===== src/rtl/alu_operation_sequencer.sv =====
// Issue/writeback controller driving a register file and a combinational ALU.
// Each accepted operation fetches its operands, executes, then writes back and retires.
module alu_operation_sequencer #(
    parameter int DATA_WIDTH     = 16,
    parameter int FUNC_WIDTH     = 4,
    parameter int REG_ADDR_WIDTH = 4
) (
    input  logic                      _clock,
    input  logic                      _reset,
    input  logic                      _instrValid,
    output logic                      instrReady,
    input  logic [FUNC_WIDTH-1:0]     _instrFunc,
    input  logic [REG_ADDR_WIDTH-1:0] _instrDest,
    input  logic [REG_ADDR_WIDTH-1:0] _instrSrcA,
    input  logic [REG_ADDR_WIDTH-1:0] _instrSrcB,
    input  logic                      _instrImmSel,
    input  logic [DATA_WIDTH-1:0]     _instrImm,
    output logic [REG_ADDR_WIDTH-1:0] regReadAddr,
    input  logic [DATA_WIDTH-1:0]     _regReadData,
    output logic                      regWriteEn,
    output logic [REG_ADDR_WIDTH-1:0] regWriteAddr,
    output logic [DATA_WIDTH-1:0]     regWriteData,
    output logic [DATA_WIDTH-1:0]     aluValA,
    output logic [DATA_WIDTH-1:0]     aluValB,
    output logic [FUNC_WIDTH-1:0]     aluFuncCode,
    input  logic [DATA_WIDTH-1:0]     _aluResult,
    input  logic                      _aluOverflow,
    input  logic                      _aluCompareBit,
    output logic                      overflowFlag,
    output logic                      compareFlag,
    output logic                      done,
    output logic [15:0]               retiredCount
);

    localparam logic [FUNC_WIDTH-1:0] FUNC_ADD = FUNC_WIDTH'(0);
    localparam logic [FUNC_WIDTH-1:0] FUNC_SUB = FUNC_WIDTH'(1);
    localparam logic [FUNC_WIDTH-1:0] FUNC_NOT = FUNC_WIDTH'(5);
    localparam logic [FUNC_WIDTH-1:0] FUNC_SET = FUNC_WIDTH'(6);
    localparam logic [FUNC_WIDTH-1:0] FUNC_ABS = FUNC_WIDTH'(7);
    localparam logic [FUNC_WIDTH-1:0] FUNC_LSS = FUNC_WIDTH'(8);
    localparam logic [FUNC_WIDTH-1:0] FUNC_EQL = FUNC_WIDTH'(9);
    localparam logic [FUNC_WIDTH-1:0] FUNC_GRT = FUNC_WIDTH'(10);

    typedef enum logic [2:0] {IDLE, FETCH_A, FETCH_B, EXECUTE, WRITEBACK} state_t;

    function automatic logic is_single(input logic [FUNC_WIDTH-1:0] f);
        return (f == FUNC_SET) || (f == FUNC_NOT) || (f == FUNC_ABS);
    endfunction

    function automatic logic is_compare(input logic [FUNC_WIDTH-1:0] f);
        return (f == FUNC_LSS) || (f == FUNC_EQL) || (f == FUNC_GRT);
    endfunction

    function automatic logic is_addsub(input logic [FUNC_WIDTH-1:0] f);
        return (f == FUNC_ADD) || (f == FUNC_SUB);
    endfunction

    state_t                    state;
    logic [FUNC_WIDTH-1:0]     func_q;
    logic [REG_ADDR_WIDTH-1:0] dest_q;
    logic [REG_ADDR_WIDTH-1:0] src_b_q;
    logic                      imm_sel_q;
    logic [DATA_WIDTH-1:0]     imm_q;
    logic [DATA_WIDTH-1:0]     op_a;
    logic                      ovf_q;
    logic                      cmp_q;
    logic                      write_pending;

    // A reset landing on the writeback cycle must suppress the strobe in that same cycle.
    assign regWriteEn = write_pending & ~_reset;

    always_ff @(posedge _clock) begin
        if (_reset) begin
            state         <= IDLE;
            instrReady    <= 1'b1;
            regReadAddr   <= '0;
            write_pending <= 1'b0;
            regWriteAddr  <= '0;
            regWriteData  <= '0;
            aluValA       <= '0;
            aluValB       <= '0;
            aluFuncCode   <= '0;
            overflowFlag  <= 1'b0;
            compareFlag   <= 1'b0;
            done          <= 1'b0;
            retiredCount  <= '0;
        end else begin
            done          <= 1'b0;
            write_pending <= 1'b0;
            case (state)
                IDLE: begin
                    if (_instrValid) begin
                        func_q      <= _instrFunc;
                        dest_q      <= _instrDest;
                        src_b_q     <= _instrSrcB;
                        imm_sel_q   <= _instrImmSel;
                        imm_q       <= _instrImm;
                        regReadAddr <= _instrSrcA;
                        instrReady  <= 1'b0;
                        state       <= FETCH_A;
                    end
                end
                FETCH_A: begin
                    op_a <= _regReadData;
                    if (is_single(func_q) || imm_sel_q) begin
                        // Skipping the second read: ALU operands load straight from here.
                        aluValA     <= _regReadData;
                        aluValB     <= is_single(func_q) ? '0 : imm_q;
                        aluFuncCode <= func_q;
                        regReadAddr <= '0;
                        state       <= EXECUTE;
                    end else begin
                        regReadAddr <= src_b_q;
                        state       <= FETCH_B;
                    end
                end
                FETCH_B: begin
                    aluValA     <= op_a;
                    aluValB     <= _regReadData;
                    aluFuncCode <= func_q;
                    regReadAddr <= '0;
                    state       <= EXECUTE;
                end
                EXECUTE: begin
                    ovf_q <= _aluOverflow;
                    cmp_q <= _aluCompareBit;
                    if (!is_compare(func_q)) begin
                        regWriteAddr  <= dest_q;
                        regWriteData  <= _aluResult;
                        write_pending <= 1'b1;
                    end
                    done  <= 1'b1;
                    state <= WRITEBACK;
                end
                WRITEBACK: begin
                    retiredCount <= retiredCount + 16'd1;
                    if (is_compare(func_q))
                        compareFlag <= cmp_q;
                    else
                        overflowFlag <= is_addsub(func_q) ? ovf_q : 1'b0;
                    instrReady <= 1'b1;
                    state      <= IDLE;
                end
                default: begin
                    instrReady <= 1'b1;
                    state      <= IDLE;
                end
            endcase
        end
    end

endmodule


===== config.mk =====
export PLATFORM = asap7
export DESIGN_NAME = alu_operation_sequencer
export DESIGN_NICKNAME = d
export VERILOG_FILES = /design/src/rtl/alu_operation_sequencer.sv
export SDC_FILE = /design/constraint.sdc
export NUM_CORES = 1
export LEC_CHECK = 0
export BUFFER_PORTS_ARGS = -buffer_cell BUFx2_ASAP7_75t_R
export CORE_MARGIN = 0.5
export CORE_UTILIZATION = 30
export CORNER = TC
export DETAILED_ROUTE_END_ITERATION = 6
export GPL_ROUTABILITY_DRIVEN = 0
export PLACE_DENSITY_LB_ADDON = 0.05
export SYNTH_ARGS = -nofsm -noshare
export SYNTH_HDL_FRONTEND = slang
export SYNTH_SLANG_ARGS = --single-unit

===== constraint.sdc =====
# times in ps, capacitances in fF
create_clock -name _clock -period 230 [get_ports _clock]
set_input_delay 23 -clock _clock [delete_from_list [all_inputs] [get_ports _clock]]
set_output_delay 23 -clock _clock [all_outputs]
set_load 1 [all_outputs]

==> run_results.csv, run 1 <==
group,metric,value,unit
power,vdd_ir_drop_max,6.61,mV
clock_tree,numCtsBuffers,17,
power,p_sw_share,30.1,%
drt,drtIter0Drc,153,
die,dieArea,350,um2
power,power_switching,0.000888,W
sta,final.setup.worst_slack,-15.2,ps
global_routing,grt_max_degree,33,
synth,synth_cell_types,36,
critical_path,cp_max_fo,7,
clock_tree,clock_latency,84,ps
synth,ys_seq_elements,131,
critical_path,cp_cell_sequence,"BUFx3 -> OR3x2 -> BUFx6f -> OR3x1 -> OA211x2",
cells_and_area,final_core_util,43.0,%
synth,netlist_instances,707,
sta,setup_violations,110,
sta,rsz0062_at_grt,"true",
die,ios,151,
drt,routedWlPerCell,1.93,um
status,status,"finished with violations",
drt,ant_nets,0,
critical_path,crit_end,"regWriteAddr[1]",
clock_tree,root_buffer,"BUFx4",
die,core,310,um2
die,start_util,30.4,%
cells_and_area,antenna_cells,0,
power,p_int,0.00206,W
power,p_seq_share,38.7,%
clock_tree,htreeDepth,4,
sta,slew_headroom,78.8,%
sta,worstMarginPinSlew,67.7,ps
sta,report.final.slew_viol_count,0,
drt,detailroute.via_count,7740,
global_routing,grt_usage,8.39,%
cells_and_area,area_growth,41.6,%
critical_path,end_kind,"flip-flop",
synth,synthTopCellsByArea,"DFFHQNx1 41%, AOI221x1 8.0%, AO21x1 6.6%",
critical_path,required,305,ps
clock_tree,clockBufferDepth,2,
drt,drt_wl_total,2.34,mm
clock_tree,cts.sinks,131,
critical_path,start_kind,"flip-flop",
hold_path,hold_path_class,"primary input to flip-flop",
critical_path,cpPeakStageDelay,68,ps
global_routing,grt_pass1_wl,3.69,mm
synth,synth_top_area_share,40.6,%
sta,final.setup_skew,5.65,ps
global_routing,grt_pass1_vias,7597,
critical_path,r2r_cells,5,
synth,syn_area,94.1,um2
drt,vias_per_cell,6.38,
drt,firstDrtPassIters,2,
job,maxCapViolCount,0,
power,clockPowerShare,24.0,%
synth,async_flop_share,0,%
placement,dpl.hpwl,1.57,mm
critical_path,crit_type,"flip-flop to flip-flop",
critical_path,worstReg2RegStart,"state[0]",
critical_path,worstPathArrival,321,ps
critical_path,critical_path.startpoint,"state[0]",
placement,io_buffers,150,
die,die_w,18.7,um
cells_and_area,drive_above_1_share,53.1,%
power,p_per_area,22200,nW/um2
clock_tree,tritoncts,"done",
critical_path,cp_slowest_cell,"DFFHQNx2",
synth,syn_avg_cell_area,0.133,um2
sta,fin_crit_sh,107,%
critical_path,worst_r2r_endpoint,"regWriteAddr[1]",
die,die_y,18.7,um
status,violations,"setup timing",
die,rows,65,
synth,ys.warnings.count,1,
synth,yosysTopAreaCell,"DFFHQNx1",
sta,maxClockFrequency,4.08,GHz
critical_path,r2r_slack,-15,ps
power,p_leak,128,nW
drt,drcViolationCount,0,
global_routing,grt-ovfl-total,0,
power,combPwrFrac,37.3,%
clock_tree,cts.clk_slew.worst_paths,15,ps
placement,pre_cts_ws,-23.3,ps
cells_and_area,nNetsFinal,1145,
sta,fin_crit,245,ps
sta,finalHoldViolations,0,
synth,synth-main-ff-cell,"DFFHQNx1",
synth,syn-num-nets,777,
synth,ys_seq_area_share,40.6,%
-- worst min-delay path by stage --
stage	from	to	slack, ps	depth (start not counted)
floorplan	_aluOverflow	ovf_q	31	1
global placement	_instrImm[6]	imm_q[6]	48	2
detailed placement	_instrImm[11]	imm_q[11]	48	2
CTS	_aluResult[8]	regWriteData[8]	0.03	4
global route	_regReadData[1]	op_a[1]	0.2	4
finish	_regReadData[0]	op_a[0]	6	4
-- layout by cell type (no fill, tap or decap), types with 5 or more instances in the layout --
cell / n
BUFx6f: 35
INVx1: 109
AND2x2: 28
BUFx10: 21
BUFx3: 50
AND3x1: 8
INVx2: 5
AOI221x1: 37
OR3x1: 29
OA21x2: 22
NOR2x2: 7
AO21x1: 70
NAND2x1: 21
AOI21x1: 17
OAI21x1: 6
NOR2x1: 31
OR4x1: 8
BUFx2: 316
AND4x1: 33
OA211x2: 26
BUFx4f: 10
OR3x2: 6
OR2x2: 6
DFFHQNx1: 129
AO31x2: 17
-- routing by layer --
| metal | vias up | wire length [um] | GRT usage, % |
|---|---|---|---|
| M7 | - | 0 | 0 |
| M6 | 0 | 0 | 0 |
| M5 | 0 | 86 | 2.82 |
| M4 | 109 | 129 | 1.93 |
| M3 | 350 | 1100 | 16.4 |
| M2 | 4114 | 1030 | 19.8 |
| M1 | 3167 | - | - |
-- what timing repair did --
item	in CTS	in global routing
cloned	7	2
resized for setup	52	25
setup buffers	12	7
endpoints found under the hold margin	103	7
hold buffers	158	7
pin swaps	8	17
setup endpoints to repair	116	122
-- final cells by class --
| class | instances | area (um2) |
|---|---|---|
| Clock inverter | 1 | 0.0729 |
| Timing Repair Buffer | 411 | 34.5 |
| Clock buffer | 27 | 5.07 |
| Fill cell | 1587 | 177 |
| Sequential cell | 131 | 38.2 |
| Inverter | 115 | 5.16 |
| Tap cell | 130 | 3.79 |
| Multi-Input combinational cell | 399 | 46.4 |
-- stage by stage --
stage / cells / instance area, um2 / total power, W / TNS, ps / hold WS, ps
6_report: 1214 / 133 / 0.00295 / -899 / 5.56
2_1_floorplan: 707 / 94.4 / 0.00192 / -264 / 31.2
5_1_grt: 1214 / 133 / 0.00306 / -1708 / 0.241
3_3_place_gp: 993 / 110 / 0.00212 / -887 / 47.9
4_1_cts: 1198 / 131 / 0.00295 / -805 / 0.0302
3_5_place_dp: 993 / 110 / 0.00213 / -958 / 48.1
-- kinds of logic after synthesis --
group | Yosys count | synth area share [%]
compound gates | 201 | 28.1
simple gates | 194 | 19.5
flops | 131 | 40.6
xor+xnor | 4 | 0.682
buf+inv | 177 | 11.2
-- flip-flops by register name, summed over array words and instances (netlist names), 16 cells and up --
register      flops
aluValA          16
aluValB          16
imm_q            16
op_a             16
regWriteData     16
retiredCount     16
-- worst max-delay path, delay by kind of cell (launching register included) --
kind	cells	cell delay [ps]
AO/OA/AOI/OAI	1	37
buffers and inverters	2	53
AND/OR/NAND/NOR	2	76
flip-flops	1	68
-- cell usage after synthesis, types with 13 or more instances --
cell,number
NOR2x1,38
OA21x2,22
AOI221x1,37
NAND2x1,24
AOI21x1,17
AO21x1,71
AO31x2,17
INVx1,113
OA211x2,26
OR3x1,34
BUFx3,13
BUFx2,42
AND4x1,34
AND2x2,28
DFFHQNx1,131
-- power by group through the flow --
stage,sequential [W],combinational (W),clock [W]
2_1_floorplan,0.00114,0.000770,0
3_3_place_gp,0.00116,0.000964,0
3_5_place_dp,0.00116,0.000967,0
4_1_cts,0.00114,0.00109,0.000722
5_1_grt,0.00116,0.00116,0.000745
6_report,0.00114,0.00110,0.000709
Power figures use the tool's default switching activity.
==> inputs of run 2 (changes only) <==
Settings changed: ABC_AREA set to 0, CELL_PAD_IN_SITES_DETAIL_PLACEMENT set to 0, CELL_PAD_IN_SITES_GLOBAL_PLACEMENT set to 1.
==> run 2 against run 1 <==
  * The run still ends with setup timing unresolved
  * Die area is the same
  * Cell count shrank 1.2%
  * Power shrank 0.86%
  * Register-to-register slack gained 2 ps
  * First-iteration DRC count shrank 37%
  * Sequential power is essentially flat
  * Hold slack lost 1.8 ps
  * Via count shrank 2.3%
==> run_results.csv, run 2 (synthesis results as in run 1) <==
group,metric,value,unit
critical_path,start_kind,"flip-flop",
clock_tree,numCtsBuffers,17,
drt,drcViolationCount,0,
critical_path,required,296,ps
cells_and_area,final_core_util,42.6,%
cells_and_area,nNetsFinal,1127,
critical_path,cpPeakStageDelay,69,ps
critical_path,worst_r2r_endpoint,"aluValA[5]",
sta,setup_violations,108,
cells_and_area,fillers,1588,
clock_tree,tritoncts,"done",
critical_path,cp_slowest_cell,"DFFHQNx2",
critical_path,r2r_slack,-13,ps
cells_and_area,antenna_cells,0,
sta,fin_crit_sh,106,%
status,status,"finished with violations",
placement,io_buffers,150,
power,p_leak,125,nW
drt,drtIter0Drc,97,
cells_and_area,final_common_cell,"BUFx2",
placement,dpl.hpwl,1.54,mm
sta,worstMarginPinSlew,72.0,ps
clock_tree,cts.clk_slew.worst_paths,15,ps
die,rows,65,
drt,drt_wl_total,2.30,mm
global_routing,grt-ovfl-total,0,
critical_path,worstPathArrival,309,ps
global_routing,grt_max_degree,36,
hold_path,hold_depth,4,
die,die_y,18.7,um
cells_and_area,layout_common_cells,"312 x BUFx2, 128 x DFFHQNx1, 111 x INVx1",
sta,report.final.slew_viol_count,0,
die,die_w,18.7,um
cells_and_area,post-route-cell-area,132,um2
die,core,310,um2
clock_tree,clock_latency,85,ps
die,dieArea,350,um2
cells_and_area,drive_above_1_share,53.2,%
cells_and_area,area_growth,40.5,%
sta,final.setup_skew,6.00,ps
critical_path,crit_type,"flip-flop to flip-flop",
cells_and_area,final-seq-area,38.2,um2
power,vdd_ir_drop_max,6.71,mV
sta,rsz0062_at_grt,"true",
clock_tree,cts.sinks,131,
clock_tree,root_buffer,"BUFx4",
sta,finalHoldViolations,0,
drt,routedWlPerCell,1.92,um
critical_path,end_kind,"flip-flop",
die,ios,151,
sta,slew_headroom,77.5,%
hold_path,hp-start,"_aluResult[7]",
sta,maxClockFrequency,4.11,GHz
power,p_per_area,22200,nW/um2
cells_and_area,multi_input_comb_area,47.0,um2
clock_tree,clockBufferDepth,2,
drt,ant_nets,0,
status,violations,"setup timing",
clock_tree,htreeDepth,4,
die,start_util,30.4,%
critical_path,worstReg2RegStart,"state[0]",
job,maxCapViolCount,0,
sta,final.setup.worst_slack,-13.1,ps
critical_path,cpMostUsedCell,"BUFx6f",
drt,firstDrtPassIters,2,
hold_path,min_to,"regWriteData[7]",
sta,fin_crit,243,ps
cells_and_area,finalNonFillerCells,1199,
global_routing,grt_pass1_wl,3.61,mm
critical_path,cp_max_fo,10,
drt,detailroute.via_count,7560,
placement,placed_area,110,um2
critical_path,cp_cell_sequence,"BUFx6f -> OR3x2 -> AO21x2 -> BUFx6f -> AOI221x1",
placement,dp.cells,989,
hold_path,hold_path_class,"primary input to flip-flop",
critical_path,r2r_cells,5,
global_routing,grt_pass1_vias,7455,
global_routing,grt_usage,8.18,%
drt,vias_per_cell,6.31,
-- run 2: changes by cell type in the layout (fill, tap and decap cells not counted), moves of 3 or more --
cell,change
BUFx16f,+3
BUFx2,-4
BUFx4f,-3
BUFx6f,-12
INVx2,-3
NOR2x1,-14
NOR2x2,+14
-- run 2: cell type report --
class	count	share of cell area, %
clock buffers	29	3.61
clock inverters	2	0.110
inverters	115	3.90
multi-input cells	399	35.5
flip-flops and latches	131	28.9
well taps	130	2.87
repair buffers	393	25.0
-- run 2: per-stage QoR --
step / setup TNS [ps] / setup WS [ps] / total power, W / hold WS [ps]
floorplan: -264 / -9.07 / 0.00192 / 31.2
global placement: -923 / -15.3 / 0.00212 / 48.0
detailed placement: -1042 / -17.6 / 0.00212 / 48.1
CTS: -575 / -11.6 / 0.00289 / 0.359
global route: -1594 / -21.5 / 0.00303 / 0.603
finish: -828 / -13.1 / 0.00293 / 3.73
-- run 2: worst max path at each step --
stage                     startpoint              end  depth (start not counted)
after floorplan            func_q[1]      aluValB[10]                          6
after global placement      state[1]  regWriteAddr[3]                          5
after detailed placement    state[2]      aluValB[10]                          4
after CTS                   state[0]       aluValA[7]                          5
after global routing        state[0]       aluValA[7]                          5
final                       state[0]       aluValA[5]                          5
-- run 2: what timing repair did --
action	CTS	global route
hold endpoints to repair	101	8
hold buffers	148	8
pin swaps	6	5
gates cloned	6	2
gates resized for setup	21	45
setup buffers	9	6
setup endpoints to repair	113	121
-- run 2: critical path: cells and delay by family (launching register included) --
family	cells	cell delay, ps
AO/OA/AOI/OAI	2	54
buffers and inverters	2	51
flip-flops	1	69
AND/OR/NAND/NOR	1	44
-- run 2: report_power, final --
group	internal, W	switching (W)
logic	0.000609	0.000493
clock network	0.000410	0.000265
registers	0.00101	0.000138
total	0.00203	0.000896
-- run 2: layer usage --
metal | wire length, um | GRT usage, %
M2 | 986 | 19.1
M3 | 1110 | 16.2
M4 | 133 | 2.35
M5 | 70 | 2.22
M6 | 0 | 0
M7 | 0 | 0
==> inputs of run 3 (changes only) <==
Settings changed: GPL_TIMING_DRIVEN set to 0.
Clock period 230 ps to 280 ps, I/O delays scaled along.
==> run 3 against run 2 <==
  * The run now ends clean
  * Sequential power fell by 18%
  * Sequential share of layout area is 1.2 points higher
  * Clock skew decreased by 0.47 ps
  * Via count shrank 0.56%
  * Die area unchanged
  * Worst setup slack improved by 24 ps
  * Power decreased by 14%
  * Non-clock buffer count down 34
  * First-iteration DRC count increased by 36%
  * Clock power is 8.0% higher
  * Flip-flop and latch count unchanged
  * Global-route usage up 0.25 points
  * Critical endpoint is now aluValA[13]
  * Largest cell class unchanged
==> run_results.csv, run 3 (synthesis results as in run 1) <==
group,metric,value,unit
status,status,"finished clean",
sta,final.setup_skew,5.54,ps
cells_and_area,antenna_cells,0,
critical_path,crit_type,"flip-flop to flip-flop",
critical_path,worst_r2r_endpoint,"aluValA[13]",
drt,firstDrtPassIters,4,
global_routing,grt_usage,8.43,%
die,core,310,um2
sta,worstMarginPinSlew,80.2,ps
cells_and_area,fillers,1587,
power,p_leak,113,nW
global_routing,m2_usage,20.2,%
drt,vias_per_cell,6.45,
sta,fin_crit,269,ps
power,vdd_ir_drop_max,4.49,mV
clock_tree,cts.clk_slew.worst_paths,18,ps
sta,maxClockFrequency,3.71,GHz
critical_path,end_kind,"flip-flop",
clock_tree,tritoncts,"done",
drt,drt_wl_total,2.36,mm
placement,dpl.hpwl,1.76,mm
die,start_util,30.4,%
clock_tree,numCtsBuffers,17,
critical_path,required,346,ps
drt,ant_nets,0,
drt,routedWlPerCell,2.02,um
power,finalPower,0.00253,W
hold_path,hold_depth,4,
die,ios,151,
drt,detailroute.via_count,7518,
cells_and_area,drive_above_1_share,48.6,%
global_routing,use_m4,2.31,%
global_routing,grt_pass1_vias,7359,
global_routing,use_m3,16.6,%
global_routing,grt_max_degree,17,
drt,drtIter0Drc,132,
sta,rsz0062_at_grt,"false",
critical_path,worstPathArrival,336,ps
critical_path,start_kind,"flip-flop",
cells_and_area,post-route-cell-area,127,um2
clock_tree,cts.sinks,131,
sta,report.final.slew_viol_count,0,
die,die_y,18.7,um
sta,setup_tns,0,ps
hold_path,min_to,"op_a[8]",
placement,io_buffers,150,
cells_and_area,layout_common_cells,"340 x BUFx2, 131 x DFFHQNx1, 113 x INVx1",
clock_tree,ctsResizeCount,0,
sta,slew_headroom,74.9,%
cells_and_area,final_common_cell,"BUFx2",
critical_path,worstReg2RegStart,"func_q[1]",
critical_path,r2r_cells,6,
die,rows,65,
sta,fin_crit_sh,96.1,%
hold_path,hp-start,"_regReadData[8]",
placement,placed_area,109,um2
power,p_per_area,19900,nW/um2
die,dieArea,350,um2
sta,finalHoldViolations,0,
cells_and_area,area_growth,34.6,%
global_routing,grt-ovfl-total,0,
global_routing,top_usage_layer,"M2",
cells_and_area,nNetsFinal,1093,
clock_tree,cts_setup_buffers,0,
clock_tree,root_buffer,"BUFx4",
critical_path,r2r_slack,11,ps
sta,final.setup.worst_slack,10.8,ps
die,die_w,18.7,um
global_routing,grt_pass1_wl,3.67,mm
clock_tree,htreeDepth,4,
clock_tree,ctsHoldBuffers,144,
critical_path,cp_max_fo,10,
clock_tree,clockBufferDepth,2,
job,maxCapViolCount,0,
sta,whs,4.35,ps
drt,drcViolationCount,0,
clock_tree,clock_latency,85,ps
placement,pre_cts_ws,14.3,ps
hold_path,hold_path_class,"primary input to flip-flop",
sta,setup_violations,0,
run 3: per-stage QoR:
stage,cells,util (%)
4_1_cts,1163,40.8
5_1_grt,1166,40.9
3_5_place_dp,987,35.1
6_report,1166,40.9
2_1_floorplan,707,-
3_3_place_gp,987,35.1
run 3: worst max-delay path by stage:
stage	from	depth (start not counted)	slack (ps)	end
finish	func_q[1]	6	11	aluValA[13]
global route	state[0]	5	3	aluValB[9]
CTS	state[0]	5	12	aluValB[11]
detailed placement	retiredCount[1]	4	14	retiredCount[9]
global placement	retiredCount[1]	4	16	retiredCount[9]
floorplan	retiredCount[1]	4	32	retiredCount[9]
run 3: final cells by class:
class                   instances  area, um2  area share [%]
plain buffers                  62       5.42            4.28
inverters                     115       5.09            4.02
multi-input cells             399       45.4            35.8
repair buffers                297       21.7            17.1
well taps                     130       3.79            2.99
flip-flops and latches        131       38.2            30.2
clock inverters                 7       1.15           0.910
clock buffers                  25       5.95            4.70
run 3: report_power, final:
group	internal (W)	switching, W
Clock	0.000468	0.000262
Sequential	0.000829	0.000110
Combinational	0.000464	0.000393
Total	0.00176	0.000764
run 3: critical path, stage by stage, from the launching register on:
cell	delay, ps
DFFHQNx1	71
AND2x2	35
OR3x1	45
AO21x1	32
BUFx6f	25
BUFx12f	23
AOI221x1	16
run 3: routing by layer:
layer	routed length [um]	share of wire [%]
M7	0	0
M6	0	0
M5	60	2.5
M4	132	5.6
M3	1120	47
M2	1050	44
